The PDK used here is ASAP7 with modified .lib files: the timing, capacitance and power values were changed, while the .lef, .gds and wire RC files are unchanged. All results below are for the modified .lib, and differ from what the original PDK gives.

### src/rtl/vga_timing_gen.sv
// VGA raster timing generator: pixel-rate strobe, h/v counters, registered sync and
// visible-area decode aligned with the counters, plus a per-frame tick and frame counter.
module vga_timing_gen #(
    parameter int CLK_DIV     = 4,
    parameter int H_TOTAL     = 800,
    parameter int H_SYNC      = 96,
    parameter int H_VIS_START = 144,
    parameter int H_VIS_END   = 784,
    parameter int V_TOTAL     = 525,
    parameter int V_SYNC      = 2,
    parameter int V_VIS_START = 35,
    parameter int V_VIS_END   = 515
) (
    input  logic        clk,
    input  logic        reset,
    output logic        pix_en,
    output logic [9:0]  hCount,
    output logic [9:0]  vCount,
    output logic        hSync,
    output logic        vSync,
    output logic        bright,
    output logic        frame_tick,
    output logic [15:0] frame_count
);

    localparam int DIV_W = (CLK_DIV > 1) ? $clog2(CLK_DIV) : 1;
    localparam logic [DIV_W-1:0] DIV_LAST = DIV_W'(CLK_DIV - 1);
    localparam logic [9:0] H_LAST = 10'(H_TOTAL - 1);
    localparam logic [9:0] V_LAST = 10'(V_TOTAL - 1);

    logic [DIV_W-1:0] div_cnt;
    logic [9:0]       h_next;
    logic [9:0]       v_next;

    // Active-low sync: low while the counter is inside the sync window.
    function automatic logic sync_level(input logic [9:0] cnt, input logic [9:0] width);
        return !(cnt < width);
    endfunction

    function automatic logic in_window(input logic [9:0] cnt, input logic [9:0] lo,
                                       input logic [9:0] hi);
        return (cnt >= lo) && (cnt < hi);
    endfunction

    assign pix_en     = (div_cnt == DIV_LAST);
    assign frame_tick = pix_en && (hCount == H_LAST) && (vCount == V_LAST);

    always_comb begin
        h_next = hCount;
        v_next = vCount;
        if (pix_en) begin
            if (hCount < H_LAST) begin
                h_next = hCount + 10'd1;
            end else begin
                h_next = '0;
                v_next = (vCount < V_LAST) ? vCount + 10'd1 : '0;
            end
        end
    end

    // Decoded outputs are registered from the next-state counters so they line up
    // with hCount/vCount in the same cycle.
    always_ff @(posedge clk) begin
        if (reset) begin
            div_cnt     <= '0;
            hCount      <= '0;
            vCount      <= '0;
            hSync       <= 1'b0;
            vSync       <= 1'b0;
            bright      <= 1'b0;
            frame_count <= '0;
        end else begin
            div_cnt <= pix_en ? '0 : div_cnt + 1'b1;
            hCount  <= h_next;
            vCount  <= v_next;
            hSync   <= sync_level(h_next, 10'(H_SYNC));
            vSync   <= sync_level(v_next, 10'(V_SYNC));
            bright  <= in_window(h_next, 10'(H_VIS_START), 10'(H_VIS_END)) &&
                       in_window(v_next, 10'(V_VIS_START), 10'(V_VIS_END));
            if (frame_tick) begin
                frame_count <= frame_count + 16'd1;
            end
        end
    end

endmodule
### config.mk
export PLATFORM = asap7
export DESIGN_NAME = vga_timing_gen
export DESIGN_NICKNAME = d
export VERILOG_FILES = /design/src/rtl/vga_timing_gen.sv
export SDC_FILE = /design/constraint.sdc
export NUM_CORES = 1
export LEC_CHECK = 0
export ABC_CLOCK_PERIOD_IN_PS = 505
export BUFFER_PORTS_ARGS = -buffer_cell BUFx4_ASAP7_75t_R
export CAP_MARGIN = 10
export CORE_MARGIN = 2
export CORE_UTILIZATION = 48
export CORNER = TC
export CTS_CLUSTER_DIAMETER = 5
export DETAILED_ROUTE_END_ITERATION = 7
export GPL_ROUTABILITY_DRIVEN = 0
export GPL_TIMING_DRIVEN = 0
export PLACE_DENSITY = 0.74
export SYNTH_ARGS = -nofsm -noshare
export SYNTH_HDL_FRONTEND = slang
export SYNTH_SLANG_ARGS = --single-unit
export TC_NLDM_LIB_FILES = /design/modified/asap7sc7p5t_AO_RVT_TT_nldm_211120.lib /design/modified/asap7sc7p5t_INVBUF_RVT_TT_nldm_220122.lib /design/modified/asap7sc7p5t_OA_RVT_TT_nldm_211120.lib /design/modified/asap7sc7p5t_SIMPLE_RVT_TT_nldm_211120.lib /design/modified/asap7sc7p5t_SEQ_RVT_TT_nldm_220123.lib
### constraint.sdc
# times in ps, capacitances in fF
create_clock -name clk -period 505 [get_ports clk]
set_clock_uncertainty 20 [all_clocks]
set_input_delay 101 -clock clk [delete_from_list [all_inputs] [get_ports clk]]
set_output_delay 101 -clock clk [all_outputs]
set_load 5 [all_outputs]
### asap7_excerpts/config.mk
# Excerpt of asap7/config.mk
# The design's config.mk overrides what is set with ?=.
export DONT_USE_CELLS          = *x1p*_ASAP7* *xp*_ASAP7*
export DONT_USE_CELLS          += SDF* ICG*
export PLACE_DENSITY ?= 0.60
export MIN_ROUTING_LAYER       ?= M2
export MIN_CLK_ROUTING_LAYER   ?= M4
export MAX_ROUTING_LAYER       ?= M7
### asap7_excerpts/tech.lef
# Excerpt of asap7/lef/asap7_tech_1x_201209.lef
LAYER M2
  TYPE ROUTING ;
  DIRECTION HORIZONTAL ;
  WIDTH 0.018 ;
  PITCH 0.045 0.036 ;
END M2
LAYER M3
  TYPE ROUTING ;
  DIRECTION VERTICAL ;
  PITCH 0.036 ;
  WIDTH 0.018 ;
END M3
LAYER M4
  TYPE ROUTING ;
  DIRECTION HORIZONTAL ;
  PITCH 0.048 ;
  WIDTH 0.024 ;
END M4
LAYER M5
  TYPE ROUTING ;
  DIRECTION VERTICAL ;
  PITCH 0.048 ;
  WIDTH 0.024 ;
END M5
LAYER M6
  TYPE ROUTING ;
  DIRECTION HORIZONTAL ;
  PITCH 0.064 ;
  WIDTH 0.032 ;
END M6
LAYER M7
  TYPE ROUTING ;
  DIRECTION VERTICAL ;
  PITCH 0.064 ;
  WIDTH 0.032 ;
  TYPE ROUTING ;
  DIRECTION VERTICAL ;
END M7
# Excerpt of asap7/lef/asap7sc7p5t_28_R_1x_220121a.lef
SITE asap7sc7p5t
  CLASS CORE ;
  SIZE 0.054 BY 0.270 ;
END asap7sc7p5t
### asap7_excerpts/setRC.tcl
# Excerpt of asap7/setRC.tcl
# Resistance in kohm and capacitance in fF, per um of wire. Final timing uses extracted values instead.
set_layer_rc -layer M2 -resistance 4.62311E-02 -capacitance 1.84542E-01
set_layer_rc -layer M3 -resistance 3.63251E-02 -capacitance 1.53955E-01
set_layer_rc -layer M4 -resistance 2.03083E-02 -capacitance 1.89434E-01
set_layer_rc -layer M5 -resistance 1.93005E-02 -capacitance 1.71593E-01
set_layer_rc -layer M6 -resistance 1.18619E-02 -capacitance 1.76146E-01
set_layer_rc -layer M7 -resistance 1.25311E-02 -capacitance 1.47030E-01
set_wire_rc -signal -resistance 3.23151E-02 -capacitance 1.73323E-01
set_wire_rc -clock -resistance 5.13971E-02 -capacitance 1.44549E-01
### asap7_excerpts/modified/cells.lib
/* Modified .lib (not the original ASAP7 values) */
/* An excerpt, not the whole library; the values are the modified ones that the flow read. Cells:
   for some kinds of gate, the type with the most instances after synthesis. Some cells of the worst
   setup path after layout are included. Some of that path's arcs have their delay table, with only
   the index points near the path's slews and loads. Of an arc's conditions, only those that set its
   delay on the path are kept. Further tables are examples, with their first few index points only.
   Units and nominal conditions, the same in each file, are given once. Everything else is left out.
   */
/* /design/modified/asap7sc7p5t_AO_RVT_TT_nldm_211120.lib (modified) */
library (asap7sc7p5t_AO_RVT_TT_nldm_211120) {
  delay_model : table_lookup;
  capacitive_load_unit (1,ff);
  leakage_power_unit : "1pW";
  time_unit : "1ps";
  voltage_unit : "1V";
  nom_voltage : 0.7;
  lu_table_template (delay_template_7x7_x1) {
    variable_1 : input_net_transition;
    variable_2 : total_output_net_capacitance;
  }
  cell (AO21x1_ASAP7_75t_R) {
    area : 0.08748;
    leakage_power () {
      value : 265.719;
    }
    pin (Y) {
      direction : output;
      function : "(A1 * A2) + (B)";
    }
    pin (A1) {
      direction : input;
      capacitance : 0.622748;
      rise_capacitance : 0.622748;
      fall_capacitance : 0.613176;
    }
    pin (A2) {
      direction : input;
      capacitance : 0.638422;
      rise_capacitance : 0.638422;
      fall_capacitance : 0.637963;
    }
    pin (B) {
      direction : input;
      capacitance : 0.639225;
      rise_capacitance : 0.632251;
      fall_capacitance : 0.639225;
    }
  }
  cell (AO32x1_ASAP7_75t_R) {
    area : 0.11664;
    pin (Y) {
      direction : output;
      function : "(A1 * A2 * A3) + (B1 * B2)";
      timing () {
        related_pin : "B2";
        timing_sense : positive_unate;
        timing_type : combinational;
        when : "(A1 * A2 * !A3 * B1)";
        cell_fall (delay_template_7x7_x1) {
          index_1 ("40, 80, 160");
          index_2 ("1.44, 2.88, 5.76");
          values ( \
            "51.1797, 57.883, 69.8246", \
            "63.8131, 70.7758, 82.8414", \
            "81.5011, 88.7072, 100.964" \
          );
        }
      }
    }
    pin (A1) {
      direction : input;
      capacitance : 0.562687;
      rise_capacitance : 0.558332;
      fall_capacitance : 0.562687;
    }
    pin (A2) {
      direction : input;
      capacitance : 0.466897;
      rise_capacitance : 0.466897;
      fall_capacitance : 0.462764;
    }
    pin (A3) {
      direction : input;
      capacitance : 0.521166;
      rise_capacitance : 0.521166;
      fall_capacitance : 0.516377;
    }
    pin (B1) {
      direction : input;
      capacitance : 0.496217;
      rise_capacitance : 0.496217;
      fall_capacitance : 0.496201;
    }
    pin (B2) {
      direction : input;
      capacitance : 0.449269;
      rise_capacitance : 0.449269;
      fall_capacitance : 0.442931;
    }
  }
}
/* /design/modified/asap7sc7p5t_INVBUF_RVT_TT_nldm_220122.lib (modified) */
library (asap7sc7p5t_INVBUF_RVT_TT_nldm_211120) {
  lu_table_template (delay_template_7x7_x1) {
    variable_1 : input_net_transition;
    variable_2 : total_output_net_capacitance;
  }
  cell (BUFx3_ASAP7_75t_R) {
    area : 0.08748;
    pin (Y) {
      direction : output;
      function : "A";
      timing () {
        related_pin : "A";
        timing_sense : positive_unate;
        timing_type : combinational;
        cell_fall (delay_template_7x7_x1) {
          index_1 ("40, 80");
          index_2 ("1.44, 2.88, 5.76");
          values ( \
            "41.496, 44.9197, 50.5943", \
            "54.0989, 57.7822, 63.7879" \
          );
        }
      }
    }
    pin (A) {
      direction : input;
      capacitance : 0.698845;
      rise_capacitance : 0.698845;
      fall_capacitance : 0.698818;
    }
  }
  cell (BUFx6f_ASAP7_75t_R) {
    area : 0.1458;
    leakage_power () {
      value : 585.259;
    }
    pin (Y) {
      direction : output;
      function : "A";
    }
    pin (A) {
      direction : input;
      capacitance : 1.33519;
      rise_capacitance : 1.33388;
      fall_capacitance : 1.33519;
    }
  }
  cell (INVx1_ASAP7_75t_R) {
    area : 0.04374;
    leakage_power () {
      value : 96.1785;
    }
    pin (Y) {
      direction : output;
      function : "!A";
      timing () {
        related_pin : "A";
        timing_sense : negative_unate;
        timing_type : combinational;
        cell_rise (delay_template_7x7_x1) {
          index_1 ("5, 10, 20");
          index_2 ("0.72, 1.44");
          values ( \
            "10.3607, 14.7619", \
            "13.049, 17.4239", \
            "17.3898, 22.9029" \
          );
        }
      }
    }
    pin (A) {
      direction : input;
      capacitance : 0.644725;
      rise_capacitance : 0.644725;
      fall_capacitance : 0.644433;
    }
  }
}
/* /design/modified/asap7sc7p5t_OA_RVT_TT_nldm_211120.lib (modified) */
library (asap7sc7p5t_OA_RVT_TT_nldm_211120) {
  lu_table_template (delay_template_7x7_x1) {
    variable_1 : input_net_transition;
    variable_2 : total_output_net_capacitance;
  }
  cell (OA31x2_ASAP7_75t_R) {
    area : 0.2187;
    pin (Y) {
      direction : output;
      function : "(A1 * B1) + (A2 * B1) + (A3 * B1)";
      timing () {
        related_pin : "A2";
        timing_sense : positive_unate;
        timing_type : combinational;
        cell_rise (delay_template_7x7_x1) {
          index_1 ("20, 40");
          index_2 ("1.44, 2.88");
          values ( \
            "29.8711, 33.7272", \
            "35.9031, 39.751" \
          );
        }
      }
    }
    pin (A1) {
      direction : input;
      capacitance : 1.1551;
      rise_capacitance : 1.13389;
      fall_capacitance : 1.1551;
    }
    pin (A2) {
      direction : input;
      capacitance : 1.16108;
      rise_capacitance : 1.14199;
      fall_capacitance : 1.16108;
    }
    pin (A3) {
      direction : input;
      capacitance : 1.39337;
      rise_capacitance : 1.39337;
      fall_capacitance : 1.39144;
    }
    pin (B1) {
      direction : input;
      capacitance : 0.657358;
      rise_capacitance : 0.657358;
      fall_capacitance : 0.647204;
    }
  }
  cell (OAI21x1_ASAP7_75t_R) {
    area : 0.11664;
    leakage_power () {
      value : 186.313;
    }
    pin (Y) {
      direction : output;
      function : "(!A1 * !A2) + (!B)";
    }
    pin (A1) {
      direction : input;
      capacitance : 1.45724;
      rise_capacitance : 1.45724;
      fall_capacitance : 1.43714;
    }
    pin (A2) {
      direction : input;
      capacitance : 1.24777;
      rise_capacitance : 1.24777;
      fall_capacitance : 1.24767;
    }
    pin (B) {
      direction : input;
      capacitance : 1.6384;
      rise_capacitance : 1.6356;
      fall_capacitance : 1.6384;
    }
  }
}
/* /design/modified/asap7sc7p5t_SIMPLE_RVT_TT_nldm_211120.lib (modified) */
library (asap7sc7p5t_SIMPLE_RVT_TT_nldm_211120) {
  lu_table_template (delay_template_7x7_x1) {
    variable_1 : input_net_transition;
    variable_2 : total_output_net_capacitance;
  }
  power_lut_template (power_template_7x7_x1) {
    variable_1 : input_transition_time;
    variable_2 : total_output_net_capacitance;
  }
  cell (AND3x1_ASAP7_75t_R) {
    area : 0.08748;
    leakage_power () {
      value : 181.368;
    }
    pin (Y) {
      direction : output;
      function : "(A * B * C)";
      timing () {
        related_pin : "A";
        timing_sense : positive_unate;
        timing_type : combinational;
        cell_rise (delay_template_7x7_x1) {
          index_1 ("5, 10, 20");
          index_2 ("0.72, 1.44, 2.88");
          values ( \
            "23.4364, 27.4836, 34.405", \
            "24.8229, 28.9207, 35.7626", \
            "27.8897, 31.8696, 38.7789" \
          );
        }
      }
      internal_power () {
        related_pin : "C";
        rise_power (power_template_7x7_x1) {
          index_1 ("5, 10");
          index_2 ("0.72, 1.44");
          values ( \
            "0.108649, 0.113389", \
            "0.105076, 0.109599" \
          );
        }
      }
    }
    pin (A) {
      direction : input;
      capacitance : 0.654628;
      rise_capacitance : 0.653903;
      fall_capacitance : 0.654628;
    }
    pin (B) {
      direction : input;
      capacitance : 0.613847;
      rise_capacitance : 0.613847;
      fall_capacitance : 0.600622;
    }
    pin (C) {
      direction : input;
      capacitance : 0.613042;
      rise_capacitance : 0.613042;
      fall_capacitance : 0.598597;
    }
  }
  cell (NAND2x1_ASAP7_75t_R) {
    area : 0.08748;
    leakage_power () {
      value : 192.507;
    }
    pin (Y) {
      direction : output;
      function : "(!A) + (!B)";
      timing () {
        related_pin : "A";
        timing_sense : negative_unate;
        timing_type : combinational;
        cell_rise (delay_template_7x7_x1) {
          index_1 ("5, 10");
          index_2 ("0.72, 1.44, 2.88");
          values ( \
            "12.0374, 15.4759, 22.1824", \
            "14.0273, 17.5786, 24.2628" \
          );
        }
      }
    }
    pin (A) {
      direction : input;
      capacitance : 1.42586;
      rise_capacitance : 1.42586;
      fall_capacitance : 1.37372;
    }
    pin (B) {
      direction : input;
      capacitance : 1.42608;
      rise_capacitance : 1.42393;
      fall_capacitance : 1.42608;
    }
  }
  cell (NOR2x1_ASAP7_75t_R) {
    area : 0.08748;
    leakage_power () {
      value : 164.946;
    }
    pin (Y) {
      direction : output;
      function : "(!A * !B)";
    }
    pin (A) {
      direction : input;
      capacitance : 1.11151;
      rise_capacitance : 1.06975;
      fall_capacitance : 1.11151;
    }
    pin (B) {
      direction : input;
      capacitance : 1.12907;
      rise_capacitance : 1.12907;
      fall_capacitance : 1.12633;
    }
  }
  cell (NOR3x1_ASAP7_75t_R) {
    area : 0.16038;
    pin (Y) {
      direction : output;
      function : "(!A * !B * !C)";
      timing () {
        related_pin : "A";
        timing_sense : negative_unate;
        timing_type : combinational;
        cell_rise (delay_template_7x7_x1) {
          index_1 ("10, 20, 40, 80");
          index_2 ("0.72, 1.44, 2.88");
          values ( \
            "12.2968, 15.8894, 22.6292", \
            "15.1011, 19.2326, 26.0011", \
            "18.8687, 24.0015, 32.634", \
            "23.2829, 30.3021, 41.5617" \
          );
        }
      }
    }
    pin (A) {
      direction : input;
      capacitance : 1.46058;
      rise_capacitance : 1.46058;
      fall_capacitance : 1.45716;
    }
    pin (B) {
      direction : input;
      capacitance : 1.41881;
      rise_capacitance : 1.36194;
      fall_capacitance : 1.41881;
    }
    pin (C) {
      direction : input;
      capacitance : 1.37107;
      rise_capacitance : 1.30819;
      fall_capacitance : 1.37107;
    }
  }
  cell (OR5x1_ASAP7_75t_R) {
    area : 0.11664;
    leakage_power () {
      value : 170.545;
    }
    pin (Y) {
      direction : output;
      function : "(A) + (B) + (C) + (D) + (E)";
      timing () {
        related_pin : "A";
        timing_sense : positive_unate;
        timing_type : combinational;
        cell_fall (delay_template_7x7_x1) {
          index_1 ("40, 80");
          index_2 ("0.72, 1.44, 2.88");
          values ( \
            "66.6955, 73.1678, 83.8768", \
            "80.035, 86.9059, 97.8419" \
          );
        }
      }
    }
    pin (A) {
      direction : input;
      capacitance : 0.60966;
      rise_capacitance : 0.60966;
      fall_capacitance : 0.60805;
    }
    pin (B) {
      direction : input;
      capacitance : 0.554207;
      rise_capacitance : 0.540624;
      fall_capacitance : 0.554207;
    }
    pin (C) {
      direction : input;
      capacitance : 0.552247;
      rise_capacitance : 0.538275;
      fall_capacitance : 0.552247;
    }
    pin (D) {
      direction : input;
      capacitance : 0.55299;
      rise_capacitance : 0.539308;
      fall_capacitance : 0.55299;
    }
    pin (E) {
      direction : input;
      capacitance : 0.597014;
      rise_capacitance : 0.582341;
      fall_capacitance : 0.597014;
    }
  }
  cell (XNOR2x2_ASAP7_75t_R) {
    area : 0.16038;
    leakage_power () {
      value : 335.883;
    }
    pin (Y) {
      direction : output;
      function : "(A * B) + (!A * !B)";
      timing () {
        related_pin : "A";
        timing_sense : positive_unate;
        timing_type : combinational;
        when : "B";
        cell_rise (delay_template_7x7_x1) {
          index_1 ("5, 10");
          index_2 ("1.44, 2.88");
          values ( \
            "29.0473, 33.9495", \
            "30.5789, 35.4804" \
          );
        }
      }
      internal_power () {
        related_pin : "B";
        when : "!A";
        rise_power (power_template_7x7_x1) {
          index_1 ("5, 10, 20");
          index_2 ("1.44, 2.88, 5.76");
          values ( \
            "0.803093, 0.815948, 0.828579", \
            "0.7966, 0.808922, 0.821091", \
            "0.787039, 0.799361, 0.812221" \
          );
        }
      }
    }
    pin (A) {
      direction : input;
      capacitance : 1.22555;
      rise_capacitance : 1.22018;
      fall_capacitance : 1.22555;
    }
    pin (B) {
      direction : input;
      capacitance : 1.18484;
      rise_capacitance : 1.18484;
      fall_capacitance : 1.05307;
    }
  }
}
/* /design/modified/asap7sc7p5t_SEQ_RVT_TT_nldm_220123.lib (modified) */
library (asap7sc7p5t_SEQ_RVT_TT_nldm_220123) {
  lu_table_template (delay_template_7x7) {
    variable_1 : input_net_transition;
    variable_2 : total_output_net_capacitance;
  }
  power_lut_template (passive_power_template_7x1) {
    variable_1 : input_transition_time;
  }
  cell (DFFHQNx1_ASAP7_75t_R) {
    area : 0.2916;
    leakage_power () {
      value : 532.99;
    }
    pin (QN) {
      direction : output;
      function : "IQN";
      timing () {
        related_pin : "CLK";
        timing_sense : non_unate;
        timing_type : rising_edge;
        cell_fall (delay_template_7x7) {
          index_1 ("40, 80, 160");
          index_2 ("1.44, 2.88, 5.76");
          values ( \
            "91.9034, 104.373, 123.021", \
            "103.508, 115.985, 134.644", \
            "119.159, 131.631, 150.291" \
          );
        }
      }
    }
    pin (CLK) {
      direction : input;
      capacitance : 0.688367;
      rise_capacitance : 0.687977;
      fall_capacitance : 0.688367;
      internal_power () {
        when : "(!D * !QN)";
        fall_power (passive_power_template_7x1) {
          index_1 ("5, 10, 20");
          values ( \
            "0.935354, 0.92976, 0.920145" \
          );
        }
      }
    }
    pin (D) {
      direction : input;
      capacitance : 0.810292;
      rise_capacitance : 0.810292;
      fall_capacitance : 0.805774;
    }
    ff (IQN,IQNN) {
      clocked_on : "CLK";
      next_state : "!D";
    }
  }
}
(results with the modified .lib)
Word level (Yosys, flattened, before mapping)
Cells that the tools add are included.
{"block": "totals", "ram_bits": 0, "memories": 0, "ff_bits": 41, "mem_bits_ro": 0, "latch_bits": 0, "out_inout_bits": 41}
{"block": "op_classes", "div": 0, "eq_ne": 3, "n_reduce_logical": 8, "n_shift": 0, "n_mux": 5, "bitwise": 0, "addsub": 4, "n_lt_le_gt_ge": 8, "mul": 0}
{"op": "two-way mux 10 bit", "count": 5}
{"op": "less-than comparator 10 bit, second input constant", "count": 4}
{"op": "adder 10 x 1 -> 10 bit, second input constant", "count": 2}
{"op": "== test 10 bit, second input constant", "count": 2}
{"op": "adder 16 x 1 -> 16 bit, second input constant", "count": 1}
{"op": "greater-or-equal comparator 10 x 6 -> 1 bit, second input constant", "count": 1}
{"op": "greater-or-equal comparator 10 x 8 -> 1 bit, second input constant", "count": 1}
{"op": "less-than comparator 10 x 2 -> 1 bit, second input constant", "count": 1}
{"op": "less-than comparator 10 x 7 -> 1 bit, second input constant", "count": 1}
{"op": "logical AND 1 bit", "count": 5}
{"op": "adder 2 x 1 -> 2 bit, second input constant", "count": 1}
{"op": "== test 2 bit, second input constant", "count": 1}
{"op": "logical NOT 1 bit", "count": 2}
{"op": "OR reduction 2 bit", "count": 1}

Longest topological paths before layout
{"block": "logic_depth", "ltp_word": 7, "mapped_depth": 9}

Least setup slack after synthesis
OpenSTA, ideal clock, no wires.
{"block": "synth_path", "path_kind": "register to register", "startpoint": "reg div_cnt[0]", "endpoint": "reg bright", "period_less_slack_ps": 497.0, "stages_incl_launch_ff": 8, "arrival_time_ps": 446.7, "path_buffers": 1, "setup_time_ps": 30.2, "required_time_ps": 454.8, "path_slack_ps": 8.0, "path_cell_list": "DFFHQNx1 -> OR5x1 -> BUFx6f -> OR5x1 -> XNOR2x1 -> AO32x1 -> AOI21x1 -> OA31x2"}
{"block": "synth_between", "elab_chain_cells": 5}
{"item": "start, declared", "line": "31", "source": "logic [DIV_W-1:0] div_cnt;"}
{"item": "start signal, assigned", "line": "73", "source": "div_cnt <= pix_en ? '0 : div_cnt + 1'b1;"}
{"item": "== test 2 bit (*)", "line": "45", "source": "assign pix_en = (div_cnt == DIV_LAST);"}
{"item": "two-way mux 10 bit", "line": "51", "source": "if (pix_en) begin"}
{"item": "greater-or-equal comparator 10 x 8 -> 1 bit, or another cell as far along", "line": "42", "source": "return (cnt >= lo) && (cnt < hi);"}
{"item": "logical AND 1 bit", "line": "42"}
{"item": "logical AND 1 bit (*)", "line": "78", "source": "bright <= in_window(h_next, 10'(H_VIS_START), 10'(H_VIS_END)) &&"}
{"item": "end signal, assigned", "line": "78"}
{"item": "end, declared", "line": "21", "source": "output logic bright,"}
Mark *: on every way between the ends. The rest lies on a longest branch, timed or not.
A chain may end at the register's enable or synchronous reset.

Final worst setup path
Ends and elaborated chain as after synthesis.

Cells and area after synthesis, for the excerpt's cell types
{"cell_type": "INVx1", "count": 44, "area_um2": 1.925}
{"cell_type": "DFFHQNx1", "count": 41, "area_um2": 11.956}
{"cell_type": "AND3x1", "count": 29, "area_um2": 2.537}
{"cell_type": "XNOR2x2", "count": 13, "area_um2": 2.085}
{"cell_type": "AO21x1", "count": 11, "area_um2": 0.962}
{"cell_type": "NAND2x1", "count": 8, "area_um2": 0.700}
{"cell_type": "NOR2x1", "count": 8, "area_um2": 0.700}
{"cell_type": "BUFx6f", "count": 6, "area_um2": 0.875}
{"cell_type": "OAI21x1", "count": 6, "area_um2": 0.700}
{"cell_type": "OR5x1", "count": 6, "area_um2": 0.700}
{"cell_type": "AO32x1", "count": 3, "area_um2": 0.350}
{"cell_type": "NOR3x1", "count": 2, "area_um2": 0.321}
{"cell_type": "BUFx3", "count": 2, "area_um2": 0.175}
{"cell_type": "OA31x2", "count": 1, "area_um2": 0.219}
{"cell_type": "other types (18)", "count": 79, "area_um2": 8.806}
{"cell_type": "total", "count": 259, "area_um2": 33.009}

Worst setup path after layout, arc by arc
With extracted wires. A load is pins plus wire; the timer also models wire resistance, so a delay can differ from the table's value at that load.
{"block": "layout_launch", "path_kind": "register to register", "launch_clock_arrival_ps": 95.6}
{"cell_type": "DFFHQNx1", "pins": "CLK to QN", "edges": "rise to fall", "input_wire_delay_ps": 0.0, "input_slew_ps": 80.8, "load_cap_fF": 2.37, "cell_delay_ps": 111.6, "t_out_ps": 207.2}
{"cell_type": "BUFx3", "pins": "A to Y", "edges": "fall to fall", "input_wire_delay_ps": 0.2, "input_slew_ps": 48.3, "load_cap_fF": 2.68, "cell_delay_ps": 47.0, "t_out_ps": 254.4}
{"cell_type": "OR4x2", "pins": "D to Y", "edges": "fall to fall", "input_wire_delay_ps": 0.4, "input_slew_ps": 18.0, "load_cap_fF": 5.28, "cell_delay_ps": 86.6, "t_out_ps": 341.4}
{"cell_type": "OR5x1", "pins": "A to Y", "edges": "fall to fall", "input_wire_delay_ps": 1.2, "input_slew_ps": 49.0, "load_cap_fF": 0.76, "cell_delay_ps": 70.0, "t_out_ps": 412.7}
{"cell_type": "OR3x1", "pins": "C to Y", "edges": "fall to fall", "input_wire_delay_ps": 0.1, "input_slew_ps": 25.6, "load_cap_fF": 3.04, "cell_delay_ps": 62.4, "t_out_ps": 475.2}
{"cell_type": "AO32x1", "pins": "B2 to Y", "edges": "fall to fall", "input_wire_delay_ps": 0.3, "input_slew_ps": 43.1, "load_cap_fF": 1.90, "cell_delay_ps": 54.2, "t_out_ps": 529.6}
{"cell_type": "NOR3x1", "pins": "A to Y", "edges": "fall to rise", "input_wire_delay_ps": 0.3, "input_slew_ps": 24.4, "load_cap_fF": 1.32, "cell_delay_ps": 19.6, "t_out_ps": 549.5}
{"cell_type": "OA31x2", "pins": "A2 to Y", "edges": "rise to rise", "input_wire_delay_ps": 0.1, "input_slew_ps": 25.9, "load_cap_fF": 0.86, "cell_delay_ps": 30.1, "t_out_ps": 579.7}
{"block": "layout_path_end", "arrival_time_ps": 579.7, "required_time_ps": 563.6, "path_slack_ps": -16.1}

(results with the modified .lib)
==> results_dict.tcl <==
set metrics [dict create \
    status "finished with violations" \
    failed_checks "negative setup slack" \
    num_rows 30 \
    synth-seq-cells 41 \
    timing.reg2reg.setup_slack_ps -16 \
    max_freq_mhz 1920 \
    stdcell_area_um2 43.3 \
    wl_per_cell_um 1.80 \
    yosys.area.top_type "DFFHQNx1" \
    power-per-cell-area_mw_per_mm2 6410 \
    dpl.cell_count 360 \
    syn-instance-count 259 \
    synthAdderAreaFrac_pct 0 \
    min_period_ps 521 \
    wl_m2_um 262 \
    hold_path_class "in -> reg" \
    overflow 0 \
    cts.sinks 41 \
    placed_area_um2 38.9 \
    drt_iter0_drc 55 \
    cts_made_buffers 5 \
    dpl.hpwl_um 498 \
    synth_comb_area_leader "simple AND/OR/NAND/NOR gates" \
    vias 2563 \
    drcViolationCount 0 \
    finalHoldViolations 0 \
    worstPathMaxFanout 5 \
    worstSkewPairLatency_ps 96 \
    hold_buffers 0 \
    r2r_cells 7 \
    nets 339 \
    grt_pass1_wl_um 1160 \
    io_buffers 41 \
    diodes 0 \
    syn_avg_cell_area_um2 0.127 \
    die_h_um 12.3 \
    drt_wl_total_um 718 \
    crit_end "bright" \
    pre_cts_slack_ps -8.36 \
    yosysSeqAreaShare_pct 36.2 \
    cts-root-buf "BUFx2" \
    wl_m4_um 65 \
    worstPathRequired_ps 564 \
    wl_m3_um 357 \
    maxCapViolCount 0 \
    crit_arrival_ps 580 \
    first_global_vias 2396 \
    worstReg2RegEnd "bright" \
    synth.area.top_cells "DFFHQNx1 (36%), AND3x1 (7.7%), XNOR2x2 (6.3%), INVx1 (5.8%), AND2x2 (4.8%)" \
    synthSimpleGateAreaFrac_pct 32.3 \
    cp.buffers_inverters 1 \
    post-route-period-util_pct 103 \
    clk_pin_slew_worst_paths_ps 81 \
    start_util_pct 49.6 \
    critical-path-top-delay-family "simple AND/OR/NAND/NOR gates" \
    fin_cells 398 \
    endpoint_kind "flip-flop" \
    rsz0062_at_grt "true" \
    grt_max_degree 14 \
    setup.worst_path.start_class "flip-flop" \
    area_growth_pct 31.3 \
    synth_cell_types 32 \
    maxSlewHeadroom_pct 70.1 \
    async_flop_share_pct 0 \
    cts_tree "built" \
    crit_slowest_cell "DFFHQNx1" \
    synth_flop_cell "DFFHQNx1" \
    ant_nets 0 \
    path_class "reg -> reg" \
    p_leak_nw 91.4 \
    path_depth 7 \
    synthXorXnorAreaFrac_pct 7.33 \
    ir_drop_mv 1.86 \
    grt_usage_pct 5.88 \
    fin_hold_ws_ps 15.3 \
    htreeDepth 2 \
    drv_slew 0 \
    rr_startpoint "div_cnt[0]" \
    tightest_slew_ps 95.6 \
    core_um2 66.5 \
    synth_commonest_cells "INVx1 (44), DFFHQNx1 (41), AND3x1 (29), AND2x2 (18), XNOR2x2 (13)" \
    die_w_um 12.3 \
    synth_compound_area_share_pct 13.8 \
    die-area_um2 151 \
    vias_per_cell 6.44 \
    syn-cell-area_um2 33.0 \
    crit_start "div_cnt[0]" \
    critPathMaxStageDelay_ps 112 \
    boundaryPins 43 \
    synth_top_cell_area_share_pct 36.2 \
    cts_buffer_depth 2 \
    path_cells "BUFx3, OR4x2, OR5x1, OR3x1, AO32x1, NOR3x1, OA31x2" \
    dr.pass1.iters 4 \
    setup_viol_count_final 3 \
    drive_above_1_share_pct 42.6 \
    syn_nets 261 \
    ys_warn_count 1 \
    synth.most_common_cell "INVx1" \
    setup_ws_ps -16.1 \
]
flip-flops by register name, summed over array words and instances (netlist names):
register / count
frame_count: 16
div_cnt: 2
vSync: 1
hSync: 1
vCount: 10
bright: 1
hCount: 10
layout by cell type, fill, tap and decap left out, drive strengths merged, types with 2 or more instances in the layout:
cell type	n
AOI21	6
OR4	5
AND3	29
NOR2	8
AND5	8
INV	45
NAND2	8
OR2	7
XNOR2	14
AOI211	4
OR5	6
BUF	92
NAND3	7
AO21	11
AND2	18
OR3	5
OA211	3
NOR3	2
OA21	2
AND4	4
OAI21	6
AO32	3
DFFHQN	41
per-stage QoR:
stage               utilization, %  total power [mW]  setup TNS [ps]
floorplan                        -             0.171               0
global placement              58.6             0.172           -7.37
detailed placement            58.6             0.172           -8.36
CTS                           64.5             0.279           -37.2
global route                  65.2             0.283           -54.6
finish                        65.2             0.278           -27.6
worst min path at each step:
stage	start	end	slack, ps	cells after the start
after CTS	reset	hCount[1]	13	2
after global placement	frame_count[11]	frame_count[11]	70	1
after global routing	reset	hCount[1]	11	2
final	reset	hCount[1]	15	2
after floorplan	frame_count[11]	frame_count[11]	67	1
after detailed placement	frame_count[14]	frame_count[14]	71	1
cell families after synthesis:
group | Yosys count
simple gates | 107
xor+xnor | 15
flops | 41
compound gates | 38
buf+inv | 58
report_power, final:
part / switching (mW) / internal [mW]
registers: 0.000500 / 0.157
logic: 0.00483 / 0.00632
clock network: 0.0444 / 0.0647
per-layer routing:
| layer | track usage, % | share of wire (%) | vias up |
|---|---|---|---|
| M1 | - | - | 1030 |
| M3 | 12.0 | 50 | 177 |
| M4 | 2.35 | 9.1 | 41 |
| M7 | 0 | 0 | - |
| M5 | 2.20 | 4.6 | 0 |
| M2 | 12.0 | 36 | 1315 |
| M6 | 0 | 0 | 0 |
final cells by class:
cell class | instances | area (µm²)
Clock inverter | 1 | 0.117
Tap cell | 60 | 1.75
Sequential cell | 41 | 12.0
Timing Repair Buffer | 74 | 7.36
Inverter | 44 | 1.94
Buffer | 11 | 1.12
Clock buffer | 7 | 1.01
Fill cell | 367 | 23.1
Multi-Input combinational cell | 160 | 18.1
timing repair:
| action | in CTS | in global routing |
|---|---|---|
| setup buffers | 26 | 7 |
| pin swaps | 11 | 14 |
| setup endpoints to repair | 3 | 6 |
| resized for setup | 10 | 4 |
Note: power is estimated with default switching activity, not from simulation.
